[src/rtl/spi_control_seq.sv]
// spi_control_seq: SPI word sequencer with TX/RX FIFOs, chip-select framing,
// sticky status flags and a registered interrupt.
module spi_control_seq #(
  parameter int DATA_W = 8,
  parameter int FIFO_DEPTH = 4,
  parameter int NUM_CS = 2,
  localparam int CS_W = $clog2(NUM_CS),
  localparam int AW = $clog2(FIFO_DEPTH)
) (
  input  logic              CLK,
  input  logic              CLR_N,
  input  logic              WR_EN,
  input  logic [DATA_W-1:0] WR_DATA,
  input  logic              RD_EN,
  output logic [DATA_W-1:0] RD_DATA,
  input  logic [7:0]        CONTROL,
  input  logic [CS_W-1:0]   CS_SEL,
  input  logic              CLR_FLAGS,
  output logic              SH_START,
  output logic [DATA_W-1:0] SH_TXD,
  input  logic              SH_DONE,
  input  logic [DATA_W-1:0] SH_RXD,
  input  logic              ERR_IN,
  output logic [NUM_CS-1:0] CS_N,
  output logic [7:0]        STATUS,
  output logic              IRQ
);
  typedef enum logic [2:0] {IDLE, SETUP, XFER, WAIT, RELEASE} state_t;
  localparam logic [AW:0] FULL = (AW+1)'(FIFO_DEPTH);
  localparam logic [CS_W:0] NCS = (CS_W+1)'(NUM_CS);

  state_t state_q, state_d;
  logic [DATA_W-1:0] tx_mem_q [FIFO_DEPTH];
  logic [DATA_W-1:0] rx_mem_q [FIFO_DEPTH];
  logic [AW-1:0] tx_wp_q, tx_wp_d, tx_rp_q, tx_rp_d, rx_wp_q, rx_wp_d, rx_rp_q, rx_rp_d;
  logic [AW:0] tx_cnt_q, tx_cnt_d, rx_cnt_q, rx_cnt_d;
  logic ovr_q, ovr_d, ovf_q, ovf_d, err_q, err_d, irq_q, irq_d, sh_start_q, sh_start_d;
  logic [NUM_CS-1:0] cs_n_q, cs_n_d;
  logic [DATA_W-1:0] sh_txd_q, sh_txd_d;
  logic tx_empty, tx_full, rx_empty, rx_full;
  logic tx_push, tx_pop, rx_try, rx_push, rx_pop, go, cs_bad, stop_cur, stop_nxt, more;
  logic unused_ctrl;

  assign tx_empty = tx_cnt_q == '0;
  assign tx_full = tx_cnt_q == FULL;
  assign rx_empty = rx_cnt_q == '0;
  assign rx_full = rx_cnt_q == FULL;
  assign unused_ctrl = CONTROL[7];

  always_comb begin
    tx_push = WR_EN & ~tx_full;
    tx_pop = state_q == XFER;
    rx_pop = RD_EN & ~rx_empty;
    rx_try = (state_q == WAIT) & SH_DONE & CONTROL[6];
    rx_push = rx_try & ~rx_full;
    cs_bad = {1'b0, CS_SEL} >= NCS;
    stop_cur = ~CONTROL[2] | (CONTROL[0] & ovr_q) | (CONTROL[1] & ovf_q) | (CONTROL[5] & err_q);
    go = (state_q == IDLE) & ~tx_empty & ~stop_cur;
    ovr_d = (rx_try & rx_full) | (ovr_q & ~CLR_FLAGS);
    ovf_d = (WR_EN & tx_full) | (ovf_q & ~CLR_FLAGS);
    err_d = ERR_IN | (go & cs_bad) | (err_q & ~CLR_FLAGS);
    // burst continuation must see flags raised by this very word
    stop_nxt = ~CONTROL[2] | (CONTROL[0] & ovr_d) | (CONTROL[1] & ovf_d) | (CONTROL[5] & err_d);
    more = CONTROL[3] & ~tx_empty & ~stop_nxt;
    tx_wp_d = tx_wp_q + AW'(tx_push);
    tx_rp_d = tx_rp_q + AW'(tx_pop);
    tx_cnt_d = tx_cnt_q + (AW+1)'(tx_push) - (AW+1)'(tx_pop);
    rx_wp_d = rx_wp_q + AW'(rx_push);
    rx_rp_d = rx_rp_q + AW'(rx_pop);
    rx_cnt_d = rx_cnt_q + (AW+1)'(rx_push) - (AW+1)'(rx_pop);
    irq_d = CONTROL[4] & (~rx_empty | ovr_q | ovf_q | err_q);
    state_d = state_q;
    cs_n_d = cs_n_q;
    sh_start_d = 1'b0;
    case (state_q)
      IDLE: if (go & ~cs_bad) begin
        state_d = SETUP;
        cs_n_d = ~(NUM_CS'(1) << CS_SEL);
      end
      SETUP: begin
        state_d = XFER;
        sh_start_d = 1'b1;
      end
      XFER: state_d = WAIT;
      WAIT: if (SH_DONE) begin
        state_d = more ? XFER : RELEASE;
        sh_start_d = more;
        cs_n_d = more ? cs_n_q : '1;
      end
      RELEASE: state_d = IDLE;
      default: state_d = IDLE;
    endcase
    sh_txd_d = sh_start_d ? tx_mem_q[tx_rp_d] : sh_txd_q;
  end

  always_ff @(posedge CLK) begin
    if (tx_push) tx_mem_q[tx_wp_q] <= WR_DATA;
    if (rx_push) rx_mem_q[rx_wp_q] <= SH_RXD;
  end

  always_ff @(posedge CLK or negedge CLR_N) begin
    if (!CLR_N) begin
      state_q <= IDLE;
      tx_wp_q <= '0;
      tx_rp_q <= '0;
      tx_cnt_q <= '0;
      rx_wp_q <= '0;
      rx_rp_q <= '0;
      rx_cnt_q <= '0;
      ovr_q <= 1'b0;
      ovf_q <= 1'b0;
      err_q <= 1'b0;
      irq_q <= 1'b0;
      sh_start_q <= 1'b0;
      sh_txd_q <= '0;
      cs_n_q <= '1;
    end else begin
      state_q <= state_d;
      tx_wp_q <= tx_wp_d;
      tx_rp_q <= tx_rp_d;
      tx_cnt_q <= tx_cnt_d;
      rx_wp_q <= rx_wp_d;
      rx_rp_q <= rx_rp_d;
      rx_cnt_q <= rx_cnt_d;
      ovr_q <= ovr_d;
      ovf_q <= ovf_d;
      err_q <= err_d;
      irq_q <= irq_d;
      sh_start_q <= sh_start_d;
      sh_txd_q <= sh_txd_d;
      cs_n_q <= cs_n_d;
    end
  end

  assign RD_DATA = rx_empty ? '0 : rx_mem_q[rx_rp_q];
  assign SH_START = sh_start_q;
  assign SH_TXD = sh_txd_q;
  assign CS_N = cs_n_q;
  assign IRQ = irq_q;
  assign STATUS = {err_q, state_q != IDLE, rx_full, rx_empty, ovf_q, ovr_q, tx_full, tx_empty};
endmodule

[config.mk]
export PLATFORM = asap7
export DESIGN_NAME = spi_control_seq
export DESIGN_NICKNAME = d
export VERILOG_FILES = /design/src/rtl/spi_control_seq.sv
export SDC_FILE = /design/constraint.sdc
export NUM_CORES = 1
export LEC_CHECK = 0
export BUFFER_PORTS_ARGS = -buffer_cell BUFx2_ASAP7_75t_R
export CAP_MARGIN = 20
export CELL_PAD_IN_SITES_DETAIL_PLACEMENT = 0
export CELL_PAD_IN_SITES_GLOBAL_PLACEMENT = 1
export CORE_UTILIZATION = 45
export CORNER = WC
export CTS_CLUSTER_DIAMETER = 20
export DETAILED_ROUTE_END_ITERATION = 6
export GPL_TIMING_DRIVEN = 0
export PLACE_DENSITY_LB_ADDON = 0.1
export SLEW_MARGIN = 20
export SYNTH_ARGS = -nofsm -noshare
export SYNTH_HDL_FRONTEND = slang
export SYNTH_SLANG_ARGS = --single-unit
[constraint.sdc]
# times in ps, capacitances in fF
create_clock -name CLK -period 600 [get_ports CLK]
set_input_delay 30 -clock CLK [delete_from_list [all_inputs] [get_ports CLK]]
set_output_delay 30 -clock CLK [all_outputs]
set_load 0.5 [all_outputs]
# Word level (Yosys, flattened, before mapping)
# Memory sizes are Yosys's and may differ from the RTL's. A register that Yosys moved wholly into a read port is not among the register bits.
# Index checks and enable logic that the tools add are counted.
# classes
n_addsub	8
n_eq_ne	8
shift	1
mux	15
n_bitwise	42
n_reduce_logical	8
# op_table
cell	n
$and 1x1->1	21
$or 1x1->1	12
$pmux 3 s4	1
$logic_not 3->1	3
$mux 3	3
$add 2x1->2	4
$mux 8	1
$not 1->1	8
$add 3x1->3	2
$eq 3x2->1 const B	2
$eq 3x3->1 const B	2
$mux 2	3
$ne 2x2->1 const B	3
$sub 3x1->3	2
$mux 1	5
$pmux 2 s2	1
$reduce_and 4->1	1
$eq 3x1->1 const B	1
$reduce_bool 3->1	1
$not 2->2	1
$pmux 1 s2	1
$reduce_and 2->1	1
$reduce_bool 2->1	1
$shl 1x1->2 const A	1
$logic_not 1->1	1
# word_totals
regBits	24
ramBits	64
memories	2
# mem_list
memory	words	width	read_ports	rd_ports_with_merged_regs	write_ports	line_no	text
rx_mem_q	4	8	1	0	1	34	logic [DATA_W-1:0] rx_mem_q [FIFO_DEPTH];
tx_mem_q	4	8	1	1	1	33	logic [DATA_W-1:0] tx_mem_q [FIFO_DEPTH];

# Depth between registers and ports, before layout
# Gate-level depths: netlist of run 1.
# depth
depth_word	14
ltp_mapped	9
depth_no_buf	7

# Worst setup path after synthesis of run 1
# Ideal clock, no wire load.
# synth_path
path_type	register -> register
start	register state_q[0]
end	register tx_cnt_q[1]
t_arrival_ps	447.7
path_slack_ps	115.6
stages_incl_launch_ff	8
n_path_buf	1
cell_sequence	DFFASRHQNx1 > AND2x2 > NAND2x1 > BUFx2 > XNOR2x2 > AND2x2 > FAx1 > INVx1
# synth_between
elab_chain_cells	2
# synth_rtl
item	line_no	text
start, declared	32	state_t state_q, state_d;
start signal, assigned	118	state_q <= state_d;
$eq 3x2->1	52	tx_pop = state_q == XFER;
$sub 3x1->3	67	tx_cnt_d = tx_cnt_q + (AW+1)'(tx_push) - (AW+1)'(tx_pop);
net tx_cnt_d[1]	36	logic [AW:0] tx_cnt_q, tx_cnt_d, rx_cnt_q, rx_cnt_d;
end signal, assigned	121	tx_cnt_q <= tx_cnt_d;
end, declared	36	
# The timed path passes the listed nets, and every way through them passes these cells.
# A chain may end at the register's enable or synchronous reset.

# Worst setup path in the final report of run 1
# layout_path
start	register state_q[1]
end	register tx_cnt_q[1]
# The elaborated chain is that of the path after synthesis.

==> results of run 1 <==
## layout make-up
class	count	area (µm²)	share of cell area
timing repair buffer	108	7.87	0.0947
tap	90	2.62	0.0316
tie	32	1.40	0.0168
clock inverter	3	0.219	0.00263
clock buffer	13	1.30	0.0156
buffer	42	3.31	0.0398
multi-input combinational	326	33.2	0.399
inverter	56	2.48	0.0298
sequential	96	30.8	0.370
## cell families after synthesis
family                     count (synthesis)  share of synthesized area
and+or+nand+nor                          170                      0.228
AOI/OAI and AO/OA                        141                      0.212
buffers and inverters                     98                     0.0829
DFF                                       96                      0.441
xor gates and xnor gates                  13                     0.0299
adders and majority gates                  2                    0.00585
other                                      1                   0.000627
## worst max-delay path by stage
stage	cells past startpoint	to	start	slack (ps)
after floorplan	7	tx_cnt_q[1]	state_q[0]	116
after global placement	7	tx_cnt_q[1]	state_q[1]	87
after detailed placement	7	tx_cnt_q[1]	state_q[1]	76
after CTS	7	tx_cnt_q[1]	state_q[1]	74
after global routing	7	tx_cnt_q[1]	state_q[1]	59
final	7	tx_cnt_q[1]	state_q[1]	67
## what timing repair did
item / 4_1_cts / 5_1_grt
hold buffers: 50 / 0
setup buffers: 0 / 0
endpoints found under the hold margin: 104 / 0
## routing by layer
layer	GRT usage	up-vias	routed length [µm]	part of all wire
M2	0.189	2733	555	0.41
M4	0.0232	51	126	0.093
M7	0	-	0	0
M1	-	2016	-	-
M5	0.0308	0	51	0.037
M3	0.159	295	628	0.46
M6	0	0	0	0
## report_power, final
part / switching [mW] / internal, mW
Combinational: 0.191 / 0.239
Clock: 0.0471 / 0.0301
Sequential: 0.0570 / 0.267
## per-stage QoR
stage	hold WS, ps	instances
after floorplan	-12.8	552
after global placement	64.2	700
after detailed placement	63.3	700
after CTS	3.71	766
after global routing	0.891	766
final	6.48	766
## registers in the layout, indices dropped and copies added, names as in the netlist
signal / flops
CS_N: 2
IRQ: 1
SH_START: 1
SH_TXD: 8
err_q: 1
ovf_q: 1
ovr_q: 1
rx_cnt_q: 3
rx_mem_q: 32
rx_rp_q: 2
rx_wp_q: 2
state_q: 3
tx_cnt_q: 3
tx_mem_q: 32
tx_rp_q: 2
tx_wp_q: 2
## synth_stat cells (all sizes together)
cell type | instances | area, µm²
OA21 | 68 | 6.94
NAND2 | 67 | 5.92
DFFHQN | 64 | 18.7
INV | 56 | 2.48
BUF | 42 | 3.31
AO21 | 37 | 3.24
DFFASRHQN | 32 | 12.1
OR4 | 32 | 3.27
NOR2 | 31 | 2.83
OA211 | 17 | 1.98
XNOR2 | 12 | 1.92
AND2 | 11 | 1.02
AND3 | 9 | 0.787
AOI22 | 9 | 1.31
AND5 | 8 | 0.933
OR3 | 6 | 0.525
OR2 | 4 | 0.350
AO221 | 2 | 0.292
AO32 | 2 | 0.233
AOI21 | 2 | 0.233
FA | 2 | 0.408
OAI21 | 2 | 0.233
AND4 | 1 | 0.102
NAND3 | 1 | 0.160
OA222 | 1 | 0.175
OAI22 | 1 | 0.146
TIEHI | 1 | 0.0437
XOR2 | 1 | 0.160
## critical path, stage by stage, from the launching register on
cell and delay [ps]:
DFFASRHQNx1 121, INVx1 54, NAND2x1 72, BUFx2 73, XNOR2x2 67, AND2x2 33, FAx1 64, INVx1 20
## cells in the final DEF, fill, tap and decap left out, types with 10 or more instances in the layout
| cell | instances |
|---|---|
| AND2x2 | 10 |
| AO21x1 | 37 |
| BUFx2 | 147 |
| DFFASRHQNx1 | 32 |
| DFFHQNx1 | 64 |
| INVx1 | 55 |
| NAND2x1 | 66 |
| NOR2x1 | 29 |
| OA211x2 | 17 |
| OA21x2 | 68 |
| OR4x1 | 32 |
| TIEHIx1 | 32 |
| XNOR2x2 | 12 |
==> metrics.csv, run 1 <==
stage;metric;value;unit
clocking;clk sink count;96;
sta;Final Cycle Share;0.888;
critical_path;critical path peak fanout;10;
cells_and_area;fin util;0.551;
cells_and_area;Area Overhead vs Synth;19.2;%
synthesis;Cells after Synth;521;
clocking;CTS tree;built;
critical_path;Reg-to-Reg End;tx_cnt_q[1];
flow_run;Max Cap Viol;0;
route;DRT Wirelength;1360;µm
floorplanning;Core Box Area;151;µm²
cells_and_area;layout cell share with drive strength beyond 1;0.420;
cells_and_area;FILL cells;853;
critical_path;crit end category;flop;
route;number of remaining DRC errors;0;
route;Via density;6.65;
worst_hold_path;Min-Delay Path Class;input pin to flop;
place;DP Area;78.0;µm²
floorplanning;Initial Utilization;0.463;
clocking;post_cts resized;0;
synthesis;Mapped Area;69.8;µm²
route;drt first pass iters;4;
sta;Slew @ Worst Pin;180;ps
synthesis;Netlist cell types;34;
sta;relative slew slack;0.437;
place;pre-CTS setup slack;76.4;ps
clocking;root buffer cell;BUFx4;
power_and_ir_drop;Lkg Pwr;861;nW
cells_and_area;Post-Layout Inst Area;83.2;µm²
cells_and_area;diode count;0;
floorplanning;# rows;45;
global_routing;first-pass GRT wire length;2240;µm
route;DRT antenna net count;0;
floorplanning;die height;14.5;µm
clocking;Clk pin slew, worst setup/hold paths;38;ps
critical_path;startpoint class of the critical path;flop;
sta;final-report hold violation count;0;
sta;final setup vio count;0;
clocking;Clock H-tree levels;3;
worst_hold_path;WHS Endpoint;state_q[1];
synthesis;Mapped Avg Cell Area;0.134;µm²
sta;fin crit period;533;ps
clocking;Worst-Skew Late Latency;95;ps
sta;RSZ-0062 raised after global routing;false;
route;vias post-DR;5095;
cells_and_area;Nets;705;
place;I/O Buffers;58;
sta;clk_skew;6.54;ps
route;WL/cell;1.78;µm
sta;fmax;1880;MHz
place;RD Place Congestion;0.598;
critical_path;R2R setup slack;67;ps
worst_hold_path;hold path depth;4;
route;Initial DRC Count;103;
worst_hold_path;Hold Startpoint;SH_DONE;
global_routing;largest net degree at the start of global routing;26;
critical_path;Arrival @ worst endpoint;600;ps
synthesis;Yosys reg bits;96;
global_routing;vias in the first global route;4886;
critical_path;Worst Reg2Reg Path Length in Cells;7;
sta;Setup WS post-layout;67.4;ps
clocking;Max Buffers Root-to-Sink;2;
sta;setup_tns;0;ps
power_and_ir_drop;PwrDens;10000;nW/µm²
power_and_ir_drop;Power Total;832;µW
global_routing;GRT Resource Usage Total;0.0821;
floorplanning;IO Count;60;
floorplanning;Die X;14.5;µm
critical_path;Critical Path RT;668;ps
global_routing;grt total ovfl;0;
clocking;cts bufs inserted;9;
critical_path;Critical R2R Launch;state_q[1];
power_and_ir_drop;worst vdd ir;0.00226;V
synthesis;post-synthesis sequential area ratio;0.441;
floorplanning;die area;209;µm²
critical_path;Setup CP Type;flop to flop;
place;Final HPWL DP;988;µm
synthesis;Yosys warning total;1;
sta;Pins Over Slew Limit;0;
status;status;completed;
Power figures use the tool's default switching activity.
==> inputs of run 2 (changes only) <==
Settings changed: ABC_AREA set to 1.
==> run 2 against run 1 <==
Sequential cell count unchanged. Via count shrank 8.0%. Clock power increased by 28%. Synthesized area rose by 1.9%. Largest power group unchanged. Critical path depth up 2. Non-clock buffer count shrank 10. Setup slack better by 33 ps. Highest routed layer unchanged. Synthesized cell count rose by 3.5%. Clock skew grew 0.061 ps.
==> metrics.csv, run 2 <==
stage;metric;value;unit;change
critical_path;WP buf/inv;2;;-1
route;vias post-DR;4687;;-8.0%
sta;Setup WS post-layout;100;ps;+32.9 ps
critical_path;Critical R2R Launch;state_q[2];;
cells_and_area;Final Non-Filler Cells;787;;+2.7%
floorplanning;IO Count;60;;unchanged
sta;Final Cycle Share;0.833;;-0.0548
clocking;CTS tree;built;;
synthesis;Yosys reg bits;96;;unchanged
floorplanning;Initial Utilization;0.457;;-0.00533
sta;relative slew slack;0.467;;+0.0300
clocking;Clock H-tree levels;3;;unchanged
critical_path;Crit path depth;9;;+2
critical_path;crit path from;state_q[2];;
critical_path;Arrival @ worst endpoint;566;ps;-34 ps
cells_and_area;FILL cells;846;;-0.82%
status;status;completed;;
sta;clk_skew;6.60;ps;+0.0610 ps
floorplanning;die area;212;µm²;+1.7%
cells_and_area;diode count;0;;unchanged
route;DRT Wirelength;1250;µm;-8.0%
synthesis;Mapped Avg Cell Area;0.132;µm²;-1.5%
synthesis;Synth top area share;0.262;;-0.00504
place;I/O Buffers;58;;unchanged
sta;fin crit period;500;ps;-32.9 ps
worst_hold_path;Min-Delay Path Class;input pin to asynchronous set/reset pin;;
clocking;Worst-Skew Late Latency;96;ps;about the same
critical_path;startpoint class of the critical path;flop;;
place;RD Place Congestion;0.539;;-9.9%
critical_path;CP delay by family, top;compound AO/OA/AOI/OAI gates;;
cells_and_area;most common cell after layout, fill and taps aside;BUFx2;;
power_and_ir_drop;PwrDens;10600;nW/µm²;+5.8%
place;Final HPWL DP;934;µm;-5.4%
floorplanning;Die X;14.6;µm;+0.82%
critical_path;Setup CP Type;flop to flop;;
critical_path;CP cell instances;INVx2 -> NOR3x2 -> NAND3x2 -> BUFx2 -> OAI21x1 -> AOI21x1 -> AOI21x1 -> NAND2x1 -> NAND2x2;;
clocking;clk sink count;96;;unchanged
sta;final setup vio count;0;;unchanged
route;Initial DRC Count;67;;-35%
critical_path;Worst Reg2Reg Path Length in Cells;9;;+2
sta;Pins Over Slew Limit;0;;unchanged
power_and_ir_drop;Lkg Pwr;865;nW;+0.45%
sta;fmax;2000;MHz;+6.6%
route;WL/cell;1.59;µm;-10%
critical_path;CP Capture Point;SH_TXD[6];;
synthesis;Netlist cell types;34;;unchanged
cells_and_area;layout cell share with drive strength beyond 1;0.302;;-0.118
synthesis;asr flop ratio synth;0.333;;unchanged
synthesis;Synth area leader;DFFHQNx1;;
sta;RSZ-0062 raised after global routing;false;;
route;Via density;5.96;;-10%
clocking;cts bufs inserted;9;;unchanged
critical_path;Slowest cell on crit path;DFFASRHQNx1;;
cells_and_area;Area Overhead vs Synth;19.9;%;
global_routing;grt total ovfl;0;;unchanged
route;number of remaining DRC errors;0;;unchanged
floorplanning;Core Box Area;156;µm²;+3.1%
clocking;Clk pin slew, worst setup/hold paths;41;ps;+3 ps
global_routing;GRT Resource Usage Total;0.0760;;-0.00610
synthesis;Yosys warning total;1;;unchanged
synthesis;Mapped Area;71.1;µm²;+1.9%
sta;Slew @ Worst Pin;171;ps;-9.61 ps
sta;setup_tns;0;ps;unchanged
critical_path;Critical Path RT;666;ps;-2 ps
synthesis;post-synthesis sequential area ratio;0.433;;-0.00832
clocking;post_cts resized;0;;unchanged
floorplanning;die height;14.6;µm;+0.82%
critical_path;critical path peak fanout;8;;-2
sta;final-report hold violation count;0;;unchanged
floorplanning;# rows;46;;+2.2%
synthesis;most instantiated cells after synthesis;AO21x1 (82), NOR2x1 (79), DFFHQNx1 (64), INVx1 (63), NAND2x1 (58);;
flow_run;Max Cap Viol;0;;unchanged
synthesis;count leader, synth;AO21x1;;
clocking;Post CTS Setup Buffer Count;0;;unchanged
place;pre-CTS setup slack;116;ps;+39.7 ps
place;# placed instances;720;;+2.9%
synthesis;commonest register cell after synthesis;DFFHQNx1;;
cells_and_area;most frequent cells in the layout;BUFx2 (129), AO21x1 (82), NOR2x1 (79), DFFHQNx1 (64), INVx1 (63);;
route;DRT antenna net count;0;;unchanged
clocking;root buffer cell;BUFx4;;
sta;hold slack;2.10;ps;-4.39 ps
synthesis;Cells after Synth;539;;+3.5%
synthesis;synth top area cells;DFFHQNx1 (26%), DFFASRHQNx1 (17%), AO21x1 (10%);;
global_routing;largest net degree at the start of global routing;24;;-7.7%
critical_path;cell mode on critical path;AOI21x1;;
clocking;Max Buffers Root-to-Sink;2;;unchanged
global_routing;vias in the first global route;4619;;-5.5%
critical_path;R2R setup slack;100;ps;+33 ps
critical_path;Reg-to-Reg End;SH_TXD[6];;
power_and_ir_drop;worst vdd ir;0.00254;V;+12%
global_routing;first-pass GRT wire length;2090;µm;-6.9%
route;drt first pass iters;3;;-1
critical_path;CP max stage delay;127;ps;+7 ps
critical_path;crit end category;flop;;
cells_and_area;Nets;725;;+2.8%
## run 2: worst min path at each step
stage	startpoint	endpoint	slack, ps	cells after the start
2_1_floorplan	CLR_N	CS_N[0]	-13	0
3_5_place_dp	CONTROL[4]	IRQ	59	2
4_1_cts	CLR_N	rx_wp_q[1]	1	3
6_report	CLR_N	rx_wp_q[1]	2	3
3_3_place_gp	CONTROL[4]	IRQ	59	2
5_1_grt	CLR_N	rx_wp_q[1]	4	3
## run 2: through the flow
stage               power [mW]  utilization  cell area [µm²]
finish                   0.903        0.548             85.3
detailed placement       0.808        0.510             79.4
global route             0.942        0.548             85.3
global placement         0.804        0.510             79.4
CTS                      0.910        0.548             85.3
floorplan                0.732            -             72.5
## run 2: cell type report
class,instances,area (µm²),share of cell area
clock buffers,14,2.01,0.0236
tie cells,32,1.40,0.0164
well taps,92,2.68,0.0315
plain buffers,30,2.83,0.0332
repair buffers,110,8.02,0.0940
clock inverters,1,0.0729,0.000855
inverters,69,3.15,0.0369
multi-input cells,343,34.3,0.402
flip-flops and latches,96,30.8,0.361
## run 2: cells by family after synthesis
family | count (synthesis) | share of synthesized area
adder cells (fa/ha/maj) | 2 | 0.00574
flip-flops | 96 | 0.433
AO/OA/AOI/OAI | 140 | 0.192
other | 1 | 0.000615
buffers and inverters | 99 | 0.0840
AND/OR/NAND/NOR | 186 | 0.250
XOR/XNOR | 15 | 0.0340
## run 2: worst min-delay path: stages
cell and delay [ps]:
BUFx2 19, BUFx2 22, BUFx2 76
## run 2: report_power, final
part,switching (mW),leakage (nW),total (mW),internal [mW]
Sequential,0.0560,283,0.333,0.277
Clock,0.0475,38.5,0.0992,0.0516
Combinational,0.230,544,0.471,0.240
## run 2: routing by layer
| metal | track usage | wire [µm] | vias to the layer above |
|---|---|---|---|
| M5 | 0.0261 | 42 | 0 |
| M4 | 0.0206 | 71 | 50 |
| M3 | 0.156 | 620 | 169 |
| M2 | 0.168 | 519 | 2509 |
| M1 | - | - | 1959 |
| M7 | 0 | 0 | - |
| M6 | 0 | 0 | 0 |
## run 2: repair_timing
item / in CTS / in global routing
hold buffers: 52 / 0
endpoints found under the setup margin: 0 / 0
hold endpoints to repair: 106 / 0
